[config.mk]
export PLATFORM = asap7
export DESIGN_NAME = wb_burst_fetch
export DESIGN_NICKNAME = d
export VERILOG_FILES = /design/src/rtl/wb_burst_fetch.sv
export SDC_FILE = /design/constraint.sdc
export NUM_CORES = 1
export LEC_CHECK = 0
export BUFFER_PORTS_ARGS = -buffer_cell BUFx3_ASAP7_75t_R
export CAP_MARGIN = 10
export CORE_MARGIN = 2
export CORE_UTILIZATION = 45
export CORNER = BC
export DETAILED_ROUTE_END_ITERATION = 10
export GPL_TIMING_DRIVEN = 0
export HOLD_SLACK_MARGIN = 15.0
export RECOVER_POWER = 25
export SLEW_MARGIN = 25
export SYNTH_ARGS = -nofsm -noshare
export SYNTH_HDL_FRONTEND = slang
export SYNTH_SLANG_ARGS = --single-unit
export TNS_END_PERCENT = 30
[constraint.sdc]
# times in ps, capacitances in fF
create_clock -name clk -period 433 [get_ports clk]
set_input_delay 21.65 -clock clk [delete_from_list [all_inputs] [get_ports clk]]
set_output_delay 21.65 -clock clk [all_outputs]
set_load 5 [all_outputs]
[src/rtl/wb_burst_fetch.sv]
// Wishbone burst-read master that streams a linear PSRAM region into a local FIFO.
//
// A consumer supplies start/base_addr/word_count. The block fetches the region as a series of
// incrementing linear bursts (cti=010, last beat cti=111, bte=00). No burst crosses a
// 2^BURST_BITS-word boundary. A burst is launched only once the FIFO has room for the whole
// chunk, so the FIFO can never overflow. Words leave through a first-word-fall-through
// valid/ready port.
//
// Ports:
//   clk, rst                  clock and synchronous active-high reset
//   start, base_addr,         fetch request; sampled only while busy is low
//   word_count
//   busy, done, error         status: busy is high while fetching, done is a one-cycle pulse
//                             on completion, error is sticky and cleared by the next start
//   data_o, valid_o, ready_i  FIFO read side (first-word fall-through)
//   wbm_*                     wishbone read master; every output is registered
//
// COUNT_BITS must exceed BURST_BITS, and FIFO_BITS must be >= BURST_BITS.
module wb_burst_fetch #(
  parameter int unsigned BURST_BITS = 3,
  parameter int unsigned FIFO_BITS  = 4,
  parameter int unsigned COUNT_BITS = 16
) (
  input  logic                  clk,
  input  logic                  rst,
  input  logic                  start,
  input  logic [31:2]           base_addr,
  input  logic [COUNT_BITS-1:0] word_count,
  output logic                  busy,
  output logic                  done,
  output logic                  error,
  output logic [31:0]           data_o,
  output logic                  valid_o,
  input  logic                  ready_i,
  output logic                  wbm_cyc_o,
  output logic                  wbm_stb_o,
  output logic [31:2]           wbm_addr_o,
  output logic [2:0]            wbm_cti_o,
  output logic [1:0]            wbm_bte_o,
  output logic [3:0]            wbm_sel_o,
  output logic                  wbm_we_o,
  input  logic [31:0]           wbm_data_i,
  input  logic                  wbm_ack_i,
  input  logic                  wbm_err_i
);

  localparam int unsigned Depth = 1 << FIFO_BITS;
  localparam logic [BURST_BITS:0] BurstLenW = {1'b1, {BURST_BITS{1'b0}}};
  localparam logic [FIFO_BITS:0]  DepthW    = {1'b1, {FIFO_BITS{1'b0}}};

  localparam logic [2:0] CtiNone = 3'b000;
  localparam logic [2:0] CtiIncr = 3'b010;
  localparam logic [2:0] CtiEnd  = 3'b111;

  typedef enum logic [1:0] {
    StIdle,
    StWaitSpace,
    StBurst
  } state_e;

  state_e                state_q, state_d;
  logic [31:2]           addr_q, addr_d;
  logic [COUNT_BITS-1:0] rem_q, rem_d;
  logic [BURST_BITS:0]   beats_q, beats_d;
  logic                  cyc_q, cyc_d;
  logic [2:0]            cti_q, cti_d;
  logic                  busy_q, busy_d;
  logic                  done_q, done_d;
  logic                  error_q, error_d;

  // FIFO storage and pointers
  logic [31:0]          mem_q [Depth];
  logic [FIFO_BITS-1:0] wptr_q, rptr_q;
  logic [FIFO_BITS:0]   fifo_cnt_q;
  logic                 push, pop, flush;

  // Chunk sizing
  logic [BURST_BITS:0]   room;
  logic [COUNT_BITS-1:0] room_ext;
  logic [BURST_BITS:0]   len;
  logic [FIFO_BITS:0]    free_slots;

  // Words left before the next 2^BURST_BITS boundary; this shortens the first chunk so that
  // every later burst is aligned.
  always_comb begin
    room       = BurstLenW - {1'b0, addr_q[BURST_BITS+1:2]};
    room_ext   = COUNT_BITS'(room);
    len        = (rem_q < room_ext) ? rem_q[BURST_BITS:0] : room;
    // A pop in this cycle is not counted as freeing a slot.
    free_slots = DepthW - fifo_cnt_q;
  end

  always_comb begin
    state_d = state_q;
    addr_d  = addr_q;
    rem_d   = rem_q;
    beats_d = beats_q;
    cyc_d   = cyc_q;
    cti_d   = cti_q;
    busy_d  = busy_q;
    done_d  = 1'b0;
    error_d = error_q;
    flush   = 1'b0;
    push    = 1'b0;

    unique case (state_q)
      StIdle: begin
        if (start) begin
          addr_d  = base_addr;
          rem_d   = word_count;
          error_d = 1'b0;
          flush   = 1'b1;
          if (word_count == '0) begin
            done_d = 1'b1;
          end else begin
            busy_d  = 1'b1;
            state_d = StWaitSpace;
          end
        end
      end

      StWaitSpace: begin
        if (free_slots >= (FIFO_BITS+1)'(len)) begin
          cyc_d   = 1'b1;
          beats_d = len;
          cti_d   = (len == (BURST_BITS+1)'(1)) ? CtiEnd : CtiIncr;
          state_d = StBurst;
        end
      end

      StBurst: begin
        // err takes priority over ack; the word on an err beat is discarded.
        if (wbm_err_i) begin
          cyc_d   = 1'b0;
          cti_d   = CtiNone;
          error_d = 1'b1;
          busy_d  = 1'b0;
          state_d = StIdle;
        end else if (wbm_ack_i) begin
          push    = 1'b1;
          addr_d  = addr_q + 30'd1;
          rem_d   = rem_q - COUNT_BITS'(1);
          beats_d = beats_q - (BURST_BITS+1)'(1);
          // The next beat is the final one when two beats remain before this ack.
          cti_d   = (beats_q == (BURST_BITS+1)'(2)) ? CtiEnd : CtiIncr;
          if (beats_q == (BURST_BITS+1)'(1)) begin
            cyc_d = 1'b0;
            cti_d = CtiNone;
            if (rem_q == COUNT_BITS'(1)) begin
              done_d  = 1'b1;
              busy_d  = 1'b0;
              state_d = StIdle;
            end else begin
              // Passing through StWaitSpace guarantees an idle bus cycle for arbitration.
              state_d = StWaitSpace;
            end
          end
        end
      end

      default: state_d = StIdle;
    endcase
  end

  always_ff @(posedge clk) begin
    if (rst) begin
      state_q <= StIdle;
      addr_q  <= '0;
      rem_q   <= '0;
      beats_q <= '0;
      cyc_q   <= 1'b0;
      cti_q   <= CtiNone;
      busy_q  <= 1'b0;
      done_q  <= 1'b0;
      error_q <= 1'b0;
    end else begin
      state_q <= state_d;
      addr_q  <= addr_d;
      rem_q   <= rem_d;
      beats_q <= beats_d;
      cyc_q   <= cyc_d;
      cti_q   <= cti_d;
      busy_q  <= busy_d;
      done_q  <= done_d;
      error_q <= error_d;
    end
  end

  // FIFO
  assign valid_o = (fifo_cnt_q != '0);
  assign pop     = valid_o & ready_i;
  assign data_o  = mem_q[rptr_q];

  always_ff @(posedge clk) begin
    if (rst || flush) begin
      wptr_q     <= '0;
      rptr_q     <= '0;
      fifo_cnt_q <= '0;
    end else begin
      if (push) begin
        wptr_q <= wptr_q + FIFO_BITS'(1);
      end
      if (pop) begin
        rptr_q <= rptr_q + FIFO_BITS'(1);
      end
      if (push && !pop) begin
        fifo_cnt_q <= fifo_cnt_q + (FIFO_BITS+1)'(1);
      end else if (pop && !push) begin
        fifo_cnt_q <= fifo_cnt_q - (FIFO_BITS+1)'(1);
      end
    end
  end

  // Storage needs no reset; the pointers define which entries are valid.
  always_ff @(posedge clk) begin
    if (push) begin
      mem_q[wptr_q] <= wbm_data_i;
    end
  end

  // Outputs
  assign busy       = busy_q;
  assign done       = done_q;
  assign error      = error_q;
  assign wbm_cyc_o  = cyc_q;
  assign wbm_stb_o  = cyc_q;
  assign wbm_addr_o = addr_q;
  assign wbm_cti_o  = cti_q;
  assign wbm_bte_o  = 2'b00;
  assign wbm_sel_o  = 4'b1111;
  assign wbm_we_o   = 1'b0;

endmodule

# Word level (Yosys, flattened, before mapping)
# Memory sizes are Yosys's and may differ from the RTL's. A register that Yosys moved wholly into a read port is not among the register bits.
# Cells that the tools add are included.
dict set report totals {
  mem_bits_ro 0
  n_memories 1
  word_cells 119
  ram_bits 512
  latch_bits 0
  register_bits 72
  in_bits 84
}
dict set report op_classes {
  mux 61
  mul 0
  reduce_logical 18
  order_cmp 2
  shift 0
  addsub 9
  n_bitwise 1
  div_mod_pow 0
  n_eq_ne 15
}
# name words word_bits read_ports rd_ports_with_merged_regs write_ports line_no
set mem_list {}
lappend mem_list {mem_q 16 32 1 1 1 72} ;# logic [31:0] mem_q [Depth];
# op count
set op_table {}
lappend op_table {{$mux W30} 3}
lappend op_table {{$pmux W30 S2} 1}
lappend op_table {{$mux W16} 3}
lappend op_table {{$pmux W16 S2} 1}
lappend op_table {{$add A30 B1 Y30 const B} 1}
lappend op_table {{$mux W1} 26}
lappend op_table {{$mux W4} 6}
lappend op_table {{$mux W3} 6}
lappend op_table {{$eq A16 B1 Y1 const B} 1}
lappend op_table {{$logic_not A16 Y1} 1}
lappend op_table {{$lt A16 B4 Y1} 1}
lappend op_table {{$sub A16 B1 Y16 const B} 1}
lappend op_table {{$mux W2} 6}
lappend op_table {{$ne A2 B2 Y1 const B} 6}
lappend op_table {{$reduce_and A4 Y1} 3}
lappend op_table {{$mux W5} 2}
lappend op_table {{$ne A3 B3 Y1 const B} 3}
lappend op_table {{$add A4 B1 Y4 const B} 2}
lappend op_table {{$eq A4 B1 Y1 const B} 2}
lappend op_table {{$pmux W1 S2} 4}
lappend op_table {{$pmux W4 S2} 1}
lappend op_table {{$pmux W2 S3} 1}
lappend op_table {{$pmux W3 S2} 1}
lappend op_table {{$reduce_and A3 Y1} 2}
lappend op_table {{other kinds (18)} 22}

# Logic depth before layout (Yosys ltp)
# Gate-level depths: netlist (run 1).
dict set report logic_depth {
  depth_word 7
  depth_mapped 12
  ltp_nobuf 11
}

# Least setup slack after synthesis (run 1)
# No wires, ideal clock.
dict set report synth_timing {
  path_kind {reg2reg}
  from {reg addr_q, in the netlist wbm_addr_o[4]}
  to {reg addr_q, in the netlist wbm_addr_o[31]}
  setup_ps 10.1
  n_path_buf 2
  arrival_time_ps 317.2
  stages_incl_launch_ff 12
  slack_ps 105.7
  cell_sequence {DFFHQNx1 -> BUFx6f -> OR3x2 -> OR5x1 -> BUFx3 -> OR3x1 -> OR4x2 -> OR5x1 -> OR2x2 -> OR3x1 -> OA21x2 -> OA211x2}
}
dict set report synth_via {
  elab_chain_len 4
}
# element line_no
set synth_lines {}
lappend synth_lines {{start: declaration} 62} ;# logic [31:2] addr_q, addr_d;
lappend synth_lines {{start signal: assignment} 178} ;# addr_q <= addr_d;
lappend synth_lines {{$add A30 B1 Y30} 141} ;# addr_d = addr_q + 30'd1;
lappend synth_lines {{$mux W30} 139} ;# end else if (wbm_ack_i) begin
lappend synth_lines {{$mux W30} 133} ;# if (wbm_err_i) begin
lappend synth_lines {{$pmux W30 S2} 106} ;# unique case (state_q)
# No other way between the ends. The select of a mux whose other input is x is not followed.
# A chain may end at the register's enable or synchronous reset.

# Worst setup path after layout (run 1)
dict set report layout_timing {
  from {reg addr_q, in the netlist wbm_addr_o[4]}
  to {reg addr_q, in the netlist wbm_addr_o[30]}
}
# Same word-level chain as after synthesis.

==> reports/qor_table.md, run 1 <==
| Group | Result | Value |
|---|---|---|
| status | Run status | completed |
| place | Number of input and output port buffers inserted | 154 |
| timing | Setup total negative slack | 0 ps |
| place | Final estimated routing congestion in global placement | 0.594 |
| timing | Clock period minus worst slack | 390 ps |
| timing | Worst relative slew slack | 0.740 |
| timing | Minimum setup slack in the final design | 42.7 ps |
| clock tree | CTS tree | done |
| synthesis | Main flop type after synthesis | DFFHQNx1_ASAP7_75t_R |
| timing | Portion of the clock cycle consumed by the worst path in the final layout | 0.901 |
| worst setup path | FF-to-FF setup slack | 43 ps |
| synthesis | Instance count of the mapped netlist | 3,396 |
| timing | Maximum frequency from static timing analysis | 2.56 GHz |
| clock tree | Clock Path Buffers | 3 |
| grt | Gr ovfl total | 0 |
| detailed routing | Post-detailed-route wirelength per cell | 2.87 um |
| synthesis | Flops & latches, synth | 587 |
| grt | Maximum number of pins on one net before global-route repair | 26 |
| clock tree | Post-cts repair resize count | 0 |
| synthesis | Ys async rst share | 0 |
| worst setup path | CP arrival | 464 ps |
| detailed routing | # DRC | 0 |
| grt | Vias in the first global route | 30,245 |
| synthesis | Yosys warns | 1 |
| synthesis | Post-synth top area share | 0.411 |
| synthesis | Largest cells by area after synthesis | DFFHQNx1_ASAP7_75t_R (41%), AO21x1_ASAP7_75t_R (12%), NOR2x1_ASAP7_75t_R (8.7%), NAND2x1_ASAP7_75t_R (7.5%), OA211x2_ASAP7_75t_R (6.8%) |
| floorplanning | Effective utilization at floorplan | 0.453 |
| layout | Antenna diode count | 0 |
| timing | Setup-violating endpoint count in the final report | 0 |
| flow run | Max cap viols | 0 |
| clock tree | Worst-path clk slew | 21 ps |
| grt | GRT Util Overall | 0.121 |
| worst setup path | Start point of the critical path | wbm_addr_o[4] |
| floorplanning | Die Y-Extent | 34.4 um |
| detailed routing | Detail-routed via count per cell | 7.75 |
| synthesis | Top cell types by occurrence after synthesis | DFFHQNx1_ASAP7_75t_R (587), AO21x1_ASAP7_75t_R (584), NOR2x1_ASAP7_75t_R (413) |
| detailed routing | Total number of vias | 33,623 |
| detailed routing | Count of nets left with antenna violations after detail routing | 0 |
| clock tree | TritonCTS buffer count | 31 |
| detailed routing | Starting DRT DRC Count | 659 |
| worst setup path | Required time of the critical path | 507 ps |
| place | DP HPWL | 8700 um |
| timing | Hold violation total from the final report | 0 |
| floorplanning | Core Area | 918 um^2 |
| clock tree | Clock root buffer master | BUFx8_ASAP7_75t_R |
| synthesis | Post-synth design cell area | 416 um^2 |
| timing | Final max-slew violation count | 0 |
| layout | Area delta synth->final | 16.3% |
| power | Pleak | 333 nW |
| layout | Nets | 4,119 |
| clock tree | Total clock sinks | 587 |
| floorplanning | Overall die area | 0.00118 mm^2 |
| worst setup path | Reg2reg end | wbm_addr_o[30] |
| detailed routing | Drt first pass iters | 4 |
| timing | Largest clock skew in the final design | 8.98 ps |
| power | Pwr per Cell Area | 13,800 mW/mm^2 |
| floorplanning | Top Ports | 162 |
| worst setup path | Largest driver fanout on the critical path | 10 |
| worst setup path | Worst reg2reg startpoint | wbm_addr_o[4] |
| synthesis | Count of cell types in the netlist | 38 |
| synthesis | Part of the Yosys area used for sequential elements | 0.411 |
| synthesis | Count leader, synth | DFFHQNx1_ASAP7_75t_R |
| timing | Slew at the pin closest to its max-slew limit | 83.1 ps |
| detailed routing | Total wire length | 12,400 um |
| layout | Fraction of final layout cells with drive strength greater than 1 | 0.369 |
| grt | First-pass GRT wire length | 18,000 um |
| clock tree | Worst-Skew Late Latency | 81 ps |
| worst setup path | Nature of the critical path endpoint | register |
| worst setup path | R2r worst-path depth | 14 |
| worst setup path | Termination of the worst setup path | wbm_addr_o[30] |
| floorplanning | Std cell rows | 112 |
| worst setup path | Kind of launch point of the worst setup path | register |
| timing | RSZ-0062 raised after global routing | no |
| worst hold path | Path class of the lowest-slack min-delay path | primary input to register |
| synthesis | Syn_area_per_cell | 0.123 um^2 |
| worst setup path | Worst Path Class, Setup | register to register |
| place | Post-Place Setup Slack | 84.6 ps |
| power | Max VDD drop | 7.52 mV |
| synthesis | Post-synthesis cell type with the largest combined area | DFFHQNx1_ASAP7_75t_R |
| floorplanning | Die outline width | 34.4 um |
| clock tree | H-tree levels | 1 |
## cell usage in the layout, fill, tap and decap left out, types with 28 or more instances in the layout
master	count
AND3x1_ASAP7_75t_R	66
OR3x1_ASAP7_75t_R	89
INVx1_ASAP7_75t_R	306
AO21x1_ASAP7_75t_R	584
NOR2x1_ASAP7_75t_R	413
BUFx3_ASAP7_75t_R	116
BUFx16f_ASAP7_75t_R	28
BUFx2_ASAP7_75t_R	783
OA21x2_ASAP7_75t_R	155
AND2x2_ASAP7_75t_R	73
NAND2x1_ASAP7_75t_R	356
DFFHQNx1_ASAP7_75t_R	587
OR2x2_ASAP7_75t_R	45
OA211x2_ASAP7_75t_R	244
OAI21x1_ASAP7_75t_R	46
## worst max-delay path, cell delays in order, from the launching register on
cell	delay [ps]
DFFHQNx1_ASAP7_75t_R	35
BUFx2_ASAP7_75t_R	26
OR3x1_ASAP7_75t_R	37
OR5x1_ASAP7_75t_R	37
BUFx3_ASAP7_75t_R	19
OR3x1_ASAP7_75t_R	29
OR4x2_ASAP7_75t_R	43
OR5x1_ASAP7_75t_R	43
OR2x2_ASAP7_75t_R	25
OAI22x1_ASAP7_75t_R	12
BUFx2_ASAP7_75t_R	16
AO22x1_ASAP7_75t_R	16
BUFx2_ASAP7_75t_R	13
AND2x2_ASAP7_75t_R	13
BUFx2_ASAP7_75t_R	12
## routing by layer
layer	track usage	part of all wire	vias to the layer above	routed length (um)
M4	0.0275	0.10	253	1260
M2	0.277	0.37	18522	4670
M6	0.000409	0.00040	2	5
M1	-	-	12539	-
M5	0.0187	0.025	5	310
M3	0.261	0.50	2302	6200
M7	0.000467	0.00040	-	5
## kinds of logic after synthesis
| group | count (synthesis) | synth area share |
|---|---|---|
| xor+xnor | 13 | 0.00501 |
| flops | 587 | 0.411 |
| other cells | 2 | 0.000210 |
| buf+inv | 605 | 0.0848 |
| fa+ha+maj | 2 | 0.000981 |
| compound gates | 1099 | 0.266 |
| simple gates | 1088 | 0.232 |
## layout make-up
| class | instances | area [um^2] |
|---|---|---|
| fillers | 4910 | 434 |
| clock inverters | 15 | 1.76 |
| inverters | 306 | 13.4 |
| repair buffers | 599 | 45.3 |
| flip-flops and latches | 587 | 171 |
| multi-input cells | 2202 | 209 |
| well taps | 281 | 8.19 |
| plain buffers | 299 | 21.8 |
| clock buffers | 42 | 12.2 |
| tie cells | 7 | 0.306 |
## state kept, by name, summed over array words and instances, names as in the netlist, named ones only
| name | count |
|---|---|
| rem_q | 16 |
| wbm_cti_o | 2 |
| beats_q | 4 |
| state_q | 2 |
| busy | 1 |
| wbm_cyc_o | 1 |
| wptr_q | 4 |
| fifo_cnt_q | 5 |
| done | 1 |
| wbm_addr_o | 30 |
| error | 1 |
| rptr_q | 4 |
| mem_q | 512 |
## worst min path at each step
| stage | from | to | slack, ps | cells after the start |
|---|---|---|---|---|
| 5_1_grt | base_addr[9] | wbm_addr_o[9] | 17 | 7 |
| 6_report | wbm_data_i[6] | mem_q[11][6] | 19 | 7 |
| 2_1_floorplan | wbm_data_i[0] | mem_q[0][0] | 25 | 1 |
| 3_3_place_gp | wbm_cti_o[1] | wbm_cti_o[1] | 37 | 1 |
| 3_5_place_dp | wbm_cti_o[1] | wbm_cti_o[1] | 37 | 1 |
| 4_1_cts | base_addr[13] | wbm_addr_o[13] | 15 | 7 |
## repair_timing
item | 4_1_cts | 5_1_grt
setup endpoints to repair | 0 | 0
hold endpoints to repair | 584 | 0
setup buffers | 0 | 0
hold buffers | 445 | 0
## metrics by stage
step           std cells  instance area, um^2   util  hold WS (ps)  total power [mW]
6_report            4338                  484  0.527          19.4              6.67
5_1_grt             4338                  484  0.527          16.5              6.81
4_1_cts             4338                  484  0.528          15.5              6.67
3_5_place_dp        3836                  438  0.477          36.7              4.96
3_3_place_gp        3836                  438  0.477          36.5              4.94
2_1_floorplan       3401                  416      -          25.2              4.39
## power breakdown
group	internal, mW	total (mW)	switching [mW]	leakage, nW
combinational	1.25	2.66	1.41	242
sequential	2.28	2.41	0.130	77.8
clock	0.827	1.60	0.776	13.2
total	4.35	6.67	2.31	333
Note: power is estimated with default switching activity, not from simulation.
==> run 2: changes to the inputs <==
--- a/config.mk
+++ b/config.mk
@@ -5,12 +5,12 @@
 export SDC_FILE = /design/constraint.sdc
 export NUM_CORES = 1
 export LEC_CHECK = 0
-export BUFFER_PORTS_ARGS = -buffer_cell BUFx3_ASAP7_75t_R
 export CAP_MARGIN = 10
 export CORE_MARGIN = 2
 export CORE_UTILIZATION = 45
 export CORNER = BC
 export DETAILED_ROUTE_END_ITERATION = 10
+export DONT_BUFFER_PORTS = 1
 export GPL_TIMING_DRIVEN = 0
 export HOLD_SLACK_MARGIN = 15.0
 export RECOVER_POWER = 25
==> reports/qor_table.md, run 2 (same netlist as run 1, synthesis figures left out) <==
| Group | Result | Value | Delta |
|---|---|---|---|
| floorplanning | Die Y-Extent | 34.4 um | unchanged |
| timing | Slew at the pin closest to its max-slew limit | 81.9 ps | -1.17 ps |
| worst setup path | Kind of launch point of the worst setup path | register |  |
| grt | First-pass GRT wire length | 18,000 um | about the same |
| timing | Minimum setup slack in the final design | 32.7 ps | -10.0 ps |
| layout | Highest-count cells in the layout ignoring fill and taps | BUFx2_ASAP7_75t_R (847), DFFHQNx1_ASAP7_75t_R (587), AO21x1_ASAP7_75t_R (584) |  |
| clock tree | TritonCTS buffer count | 31 | unchanged |
| layout | Number of flip-flops in the largest register | 512 | unchanged |
| floorplanning | Effective utilization at floorplan | 0.453 | unchanged |
| place | Post-Place Setup Slack | 87.0 ps | +2.41 ps |
| worst hold path | Path class of the lowest-slack min-delay path | primary input to register |  |
| grt | Maximum number of pins on one net before global-route repair | 25 | -3.8% |
| layout | Area delta synth->final | 14.8% |  |
| detailed routing | Total wire length | 12,500 um | +0.14% |
| worst setup path | Family with the most delay on the worst path | simple AND/OR/NAND/NOR gates |  |
| clock tree | Worst-Skew Late Latency | 80 ps | about the same |
| clock tree | Clock Path Buffers | 3 | unchanged |
| detailed routing | Count of nets left with antenna violations after detail routing | 0 | unchanged |
| place | DP HPWL | 8620 um | -0.98% |
| clock tree | Worst-path clk slew | 16 ps | -4 ps |
| floorplanning | Overall die area | 0.00118 mm^2 | unchanged |
| timing | RSZ-0062 raised after global routing | no |  |
| timing | Clock period minus worst slack | 400 ps | +10.0 ps |
| detailed routing | Post-detailed-route wirelength per cell | 2.91 um | +1.5% |
| clock tree | Total clock sinks | 587 | unchanged |
| place | Number of input and output port buffers inserted | 0 | -100% |
| power | Pleak | 329 nW | -1.1% |
| clock tree | Post-CTS setup buffers | 0 | unchanged |
| floorplanning | Die outline width | 34.4 um | unchanged |
| clock tree | H-tree levels | 1 | unchanged |
| clock tree | Clock root buffer master | BUFx8_ASAP7_75t_R |  |
| worst setup path | FF-to-FF setup slack | 33 ps | -10 ps |
| timing | Post-route worst hold slack | 20.8 ps | +1.38 ps |
| worst setup path | Nature of the critical path endpoint | register |  |
| timing | Hold violation total from the final report | 0 | unchanged |
| layout | Most common cell after layout, fill and taps aside | BUFx2_ASAP7_75t_R |  |
| worst setup path | Crit path cell chain | BUFx2 > OR3x1 > OR5x1 > BUFx2 > OR3x1 > OR4x2 > OR5x1 > OR2x2 > OAI22x1 > BUFx2 > AO22x1 > BUFx2 > AND2x2 > BUFx2 |  |
| worst setup path | Cell with the largest stage delay on the worst path | OR4x2_ASAP7_75t_R |  |
| timing | Setup total negative slack | 0 ps | unchanged |
| detailed routing | Starting DRT DRC Count | 688 | +4.4% |
| place | Final estimated routing congestion in global placement | 0.606 | +1.9% |
| timing | Final max-slew violation count | 0 | unchanged |
| worst setup path | Combined buffer and inverter count along the critical path | 5 | unchanged |
| worst setup path | Slowest Stage Delay on Critical Path | 43 ps | about the same |
| timing | Maximum frequency from static timing analysis | 2.50 GHz | -2.5% |
| worst setup path | Required time of the critical path | 504 ps | -3 ps |
| timing | Portion of the clock cycle consumed by the worst path in the final layout | 0.924 | +0.0232 |
| detailed routing | Drt first pass iters | 4 | unchanged |
| layout | Fill cell count | 4,854 | -1.1% |
| status | Run status | completed |  |
| detailed routing | # DRC | 0 | unchanged |
| grt | GRT Util Overall | 0.121 | -0.000123 |
| timing | Setup-violating endpoint count in the final report | 0 | unchanged |
| power | Pwr per Cell Area | 13,600 mW/mm^2 | -1.2% |
| layout | Utilization after layout | 0.520 | -0.00656 |
| layout | Most flops, register | mem_q |  |
| worst setup path | CP arrival | 471 ps | +7 ps |
| worst setup path | Worst Path Class, Setup | register to register |  |
| detailed routing | Total number of vias | 33,558 | -0.19% |
| layout | Post-route cell area | 478 um^2 | -1.2% |
| place | Dpl cells | 3,682 | -4.0% |
| grt | Vias in the first global route | 30,332 | +0.29% |
| floorplanning | Core Area | 918 um^2 | unchanged |
| flow run | Max cap viols | 0 | unchanged |
| layout | Nets | 4,063 | -1.4% |
| floorplanning | Top Ports | 162 | unchanged |
| worst setup path | Most repeated library cell on the critical path | BUFx2_ASAP7_75t_R |  |
| clock tree | CTS tree | done |  |
| timing | Worst relative slew slack | 0.744 | +0.00367 |
| layout | Fraction of final layout cells with drive strength greater than 1 | 0.360 | -0.00914 |
| layout | Antenna diode count | 0 | unchanged |
| power | Post-layout power | 6.50 mW | -2.5% |
| timing | Largest clock skew in the final design | 10.4 ps | +1.40 ps |
| grt | Gr ovfl total | 0 | unchanged |
| floorplanning | Std cell rows | 112 | unchanged |
| power | Max VDD drop | 5.12 mV | -32% |
| detailed routing | Detail-routed via count per cell | 7.84 | +1.2% |
| worst setup path | Largest driver fanout on the critical path | 10 | unchanged |
| place | Post-placement cell area | 424 um^2 | -3.1% |
| layout | Final cell count without fillers | 4,280 | -1.3% |
## run 2: worst paths after layout
path	from	endpoint	depth (start not counted)
setup reg to reg	wbm_addr_o[4]	wbm_addr_o[30]	14
hold reg to reg	wbm_cti_o[0]	wbm_cti_o[0]	1
hold / removal	base_addr[10]	wbm_addr_o[10]	8
setup / recovery	wbm_addr_o[4]	wbm_addr_o[30]	14
## run 2: repair_timing
item                      in CTS  in global routing
hold buffers                 543                  0
hold endpoints to repair     585                  0
gates resized for setup        0                  0
## run 2: routing by layer
layer	vias up	part of all wire	global-route usage	routed length [um]
M7	-	0.00032	0.000140	4
M3	2376	0.49	0.255	6100
M5	6	0.032	0.0246	404
M2	18462	0.37	0.271	4570
M1	12425	-	-	-
M6	2	0.00032	0	4
M4	287	0.11	0.0352	1370
## run 2: tightest hold or removal path, cell delays in order
cell and delay, ps:
BUFx2_ASAP7_75t_R 11, BUFx2_ASAP7_75t_R 13, NAND2x1_ASAP7_75t_R 8, BUFx2_ASAP7_75t_R 13, AO32x1_ASAP7_75t_R 16, BUFx2_ASAP7_75t_R 13
NOR2x1_ASAP7_75t_R 5, BUFx2_ASAP7_75t_R 12
## run 2: layout make-up
type,instances,area (um^2),area share
flip-flops and latches,587,171,0.358
inverters,306,13.4,0.0280
clock inverters,5,0.758,0.00159
repair buffers,543,39.6,0.0829
clock buffers,50,12.9,0.0271
plain buffers,299,21.8,0.0456
well taps,281,8.19,0.0172
multi-input cells,2202,209,0.439
tie cells,7,0.306,0.000641
## run 2: report_power, final
part	leakage, nW	switching [mW]	total [mW]	internal, mW
Clock	13.2	0.747	1.60	0.849
Combinational	238	1.37	2.50	1.13
Sequential	77.8	0.130	2.41	2.28
==> run 3: changes to the inputs <==
--- a/config.mk
+++ b/config.mk
@@ -7,12 +7,14 @@
 export LEC_CHECK = 0
 export CAP_MARGIN = 10
 export CORE_MARGIN = 2
-export CORE_UTILIZATION = 45
+export CORE_UTILIZATION = 40
 export CORNER = BC
+export CTS_CLUSTER_DIAMETER = 5
 export DETAILED_ROUTE_END_ITERATION = 10
 export DONT_BUFFER_PORTS = 1
 export GPL_TIMING_DRIVEN = 0
 export HOLD_SLACK_MARGIN = 15.0
+export MAX_ROUTING_LAYER = M5
 export RECOVER_POWER = 25
 export SLEW_MARGIN = 25
 export SYNTH_ARGS = -nofsm -noshare
==> reports/qor_table.md, run 3 (same netlist as run 1, synthesis figures left out) <==
| Group | Result | Value | Delta |
|---|---|---|---|
| layout | Fraction of final layout cells with drive strength greater than 1 | 0.381 | +0.0206 |
| place | Final estimated routing congestion in global placement | 0.655 | +8.1% |
| worst setup path | Kind of launch point of the worst setup path | register |  |
| timing | Minimum setup slack in the final design | 28.5 ps | -4.18 ps |
| flow run | Max cap viols | 0 | unchanged |
| power | Internal power of the cells | 5.98 mW | +40% |
| timing | Setup total negative slack | 0 ps | unchanged |
| detailed routing | # DRC | 0 | unchanged |
| clock tree | TritonCTS buffer count | 94 | +200% |
| clock tree | Clock Path Buffers | 3 | unchanged |
| grt | Gr ovfl total | 0 | unchanged |
| worst setup path | CP arrival | 483 ps | +12 ps |
| timing | Post-route worst hold slack | 21.7 ps | +0.917 ps |
| layout | Number of flip-flops in the largest register | 512 | unchanged |
| detailed routing | Drt first pass iters | 4 | unchanged |
| clock tree | Post-CTS setup buffers | 0 | unchanged |
| grt | First-pass GRT wire length | 17,700 um | -1.8% |
| worst setup path | Family with the most delay on the worst path | simple AND/OR/NAND/NOR gates |  |
| layout | Highest-count cells in the layout ignoring fill and taps | BUFx2_ASAP7_75t_R (862), DFFHQNx1_ASAP7_75t_R (587), AO21x1_ASAP7_75t_R (584) |  |
| clock tree | CTS tree | done |  |
| floorplanning | Std cell rows | 118 | +5.4% |
| worst hold path | Path class of the lowest-slack min-delay path | primary input to register |  |
| status | Run status | completed |  |
| layout | Utilization after layout | 0.496 | -0.0242 |
| clock tree | Worst-path clk slew | 9 ps | -7 ps |
| detailed routing | M2 Routed Length | 4840 um | +5.9% |
| timing | Worst relative slew slack | 0.728 | -0.0160 |
| timing | Setup-violating endpoint count in the final report | 0 | unchanged |
| clock tree | Clock root buffer master | BUFx8_ASAP7_75t_R |  |
| power | Switching portion of total power | 0.311 | -0.0340 |
| grt | Layer carrying the most global-route usage | M2 |  |
| grt | M3 Use GR | 0.218 | -0.0379 |
| detailed routing | Count of nets left with antenna violations after detail routing | 0 | unchanged |
| timing | Hold violation total from the final report | 0 | unchanged |
| clock tree | # hold bufs at CTS | 556 | +2.4% |
| grt | Maximum number of pins on one net before global-route repair | 14 | -44% |
| layout | Most common cell after layout, fill and taps aside | BUFx2_ASAP7_75t_R |  |
| clock tree | Total clock sinks | 587 | unchanged |
| floorplanning | Top Ports | 162 | unchanged |
| power | Pwr per Cell Area | 17,100 mW/mm^2 | +25% |
| layout | Area delta synth->final | 22.3% |  |
| worst setup path | Required time of the critical path | 511 ps | +8 ps |
| timing | Final max-slew violation count | 0 | unchanged |
| power | Post-layout power | 8.68 mW | +33% |
| grt | GRT Util Overall | 0.141 | +0.0197 |
| detailed routing | Total wire length | 12,300 um | -1.6% |
| detailed routing | Detail-routed via count per cell | 7.48 | -4.6% |
| power | Max VDD drop | 6.70 mV | +31% |
| place | DP HPWL | 8510 um | -1.3% |
| timing | RSZ-0062 raised after global routing | no |  |
| power | Seq pwr share | 0.280 | -0.090 |
| worst setup path | Largest driver fanout on the critical path | 10 | unchanged |
| detailed routing | Total number of vias | 33,128 | -1.3% |
| floorplanning | Effective utilization at floorplan | 0.406 | -0.0476 |
| clock tree | H-tree levels | 3 | +2 |
| timing | Largest clock skew in the final design | 9.13 ps | -1.25 ps |
| power | Switching power | 2.70 mW | +20% |
| timing | Maximum frequency from static timing analysis | 2.47 GHz | -1.0% |
| detailed routing | Starting DRT DRC Count | 725 | +5.4% |
| timing | Clock period minus worst slack | 404 ps | +4.18 ps |
| layout | Nets | 4,139 | +1.9% |
| floorplanning | Core Area | 0.00103 mm^2 | +12% |
| power | Part of the total power dissipated in the clock network | 0.433 | +0.188 |
| grt | Vias in the first global route | 29,485 | -2.8% |
| floorplanning | Overall die area | 0.00131 mm^2 | +11% |
| grt | Global routing usage on M2 | 0.256 | -0.0145 |
| detailed routing | M4 routed WL | 1270 um | -7.1% |
| timing | Slew at the pin closest to its max-slew limit | 87.1 ps | +5.11 ps |
| worst setup path | Nature of the critical path endpoint | register |  |
| worst setup path | Crit path cell chain | BUFx2 > OR3x1 > OR5x1 > BUFx2 > OR3x1 > OR4x2 > OR5x1 > OR2x2 > OR3x1 > OA21x2 > BUFx2 > BUFx2 > OA211x2 > BUFx2 |  |
| worst setup path | Combined buffer and inverter count along the critical path | 5 | unchanged |
| floorplanning | Die outline width | 36.2 um | +5.4% |
| place | Post-Place Setup Slack | 80.0 ps | -6.97 ps |
| detailed routing | Wire length on M3 | 5820 um | -4.6% |
| layout | Most flops, register | mem_q |  |
| worst setup path | Cell with the largest stage delay on the worst path | OR5x1_ASAP7_75t_R |  |
| worst setup path | Most repeated library cell on the critical path | BUFx2_ASAP7_75t_R |  |
| floorplanning | Die Y-Extent | 36.2 um | +5.4% |
| worst setup path | Worst Path Class, Setup | register to register |  |
| timing | Portion of the clock cycle consumed by the worst path in the final layout | 0.934 | +0.00966 |
| worst setup path | Slowest Stage Delay on Critical Path | 44 ps | about the same |
| clock tree | Worst-Skew Late Latency | 83 ps | +4 ps |
| grt | M4 Use GR | 0.0321 | -0.00301 |
| layout | Antenna diode count | 0 | unchanged |
| place | Number of input and output port buffers inserted | 0 | unchanged |
| clock tree | Post-cts repair resize count | 0 | unchanged |
| power | Pleak | 358 nW | +8.8% |
| detailed routing | Post-detailed-route wirelength per cell | 2.77 um | -4.8% |
| power | Comb power frac | 0.288 | -0.096 |
==> run 3: changes by cell type in the layout (fill, tap and decap cells not counted), sizes merged <==
cell     delta
INV        +28
CKINVDC     +6
BUF        +99
==> run 3: final cells by class <==
class	count	area, um^2
Multi-Input combinational cell	2202	209
Sequential cell	587	171
Buffer	299	21.8
Clock inverter	39	5.60
Tie cell	7	0.306
Inverter	306	13.4
Timing Repair Buffer	556	40.5
Clock buffer	136	38.0
Fill cell	5300	517
Tap cell	296	8.63
==> run 3: power groups by stage <==
stage | combinational (mW) | sequential (mW) | clock, mW
after global routing | 2.57 | 2.43 | 3.86
after global placement | 2.24 | 2.48 | 0
after CTS | 2.48 | 2.43 | 3.77
after floorplan | 1.93 | 2.47 | 0
after detailed placement | 2.24 | 2.48 | 0
final | 2.50 | 2.43 | 3.75
==> run 3: path summary, 6_finish.rpt <==
| kind | from | end | slack, ps | cells after the start |
|---|---|---|---|---|
| hold reg to reg | rptr_q[2] | register | 43 | 2 |
| setup / recovery | wbm_addr_o[4] | wbm_addr_o[31] | 29 | 14 |
| hold / removal | wbm_data_i[22] | mem_q[10][22] | 22 | 6 |
| setup reg to reg | wbm_addr_o[4] | wbm_addr_o[31] | 29 | 14 |
==> run 3: metrics by stage <==
step / cell area [um^2] / cells
after global placement: 425 / 3697
final: 509 / 4428
after global routing: 509 / 4428
after detailed placement: 425 / 3697
after floorplan: 416 / 3401
after CTS: 509 / 4428
==> run 3: layer usage <==
metal | vias up | part of all wire
M4 | 272 | 0.10
M7 | - | 0
M1 | 12634 | -
M3 | 1959 | 0.47
M6 | 0 | 0
M2 | 18263 | 0.39
M5 | 0 | 0.027
==> run 3: worst min-delay path: cells and delay by family <==
family / cells / cell delay (ps)
compound gates: 1 / 19
buf+inv: 5 / 71
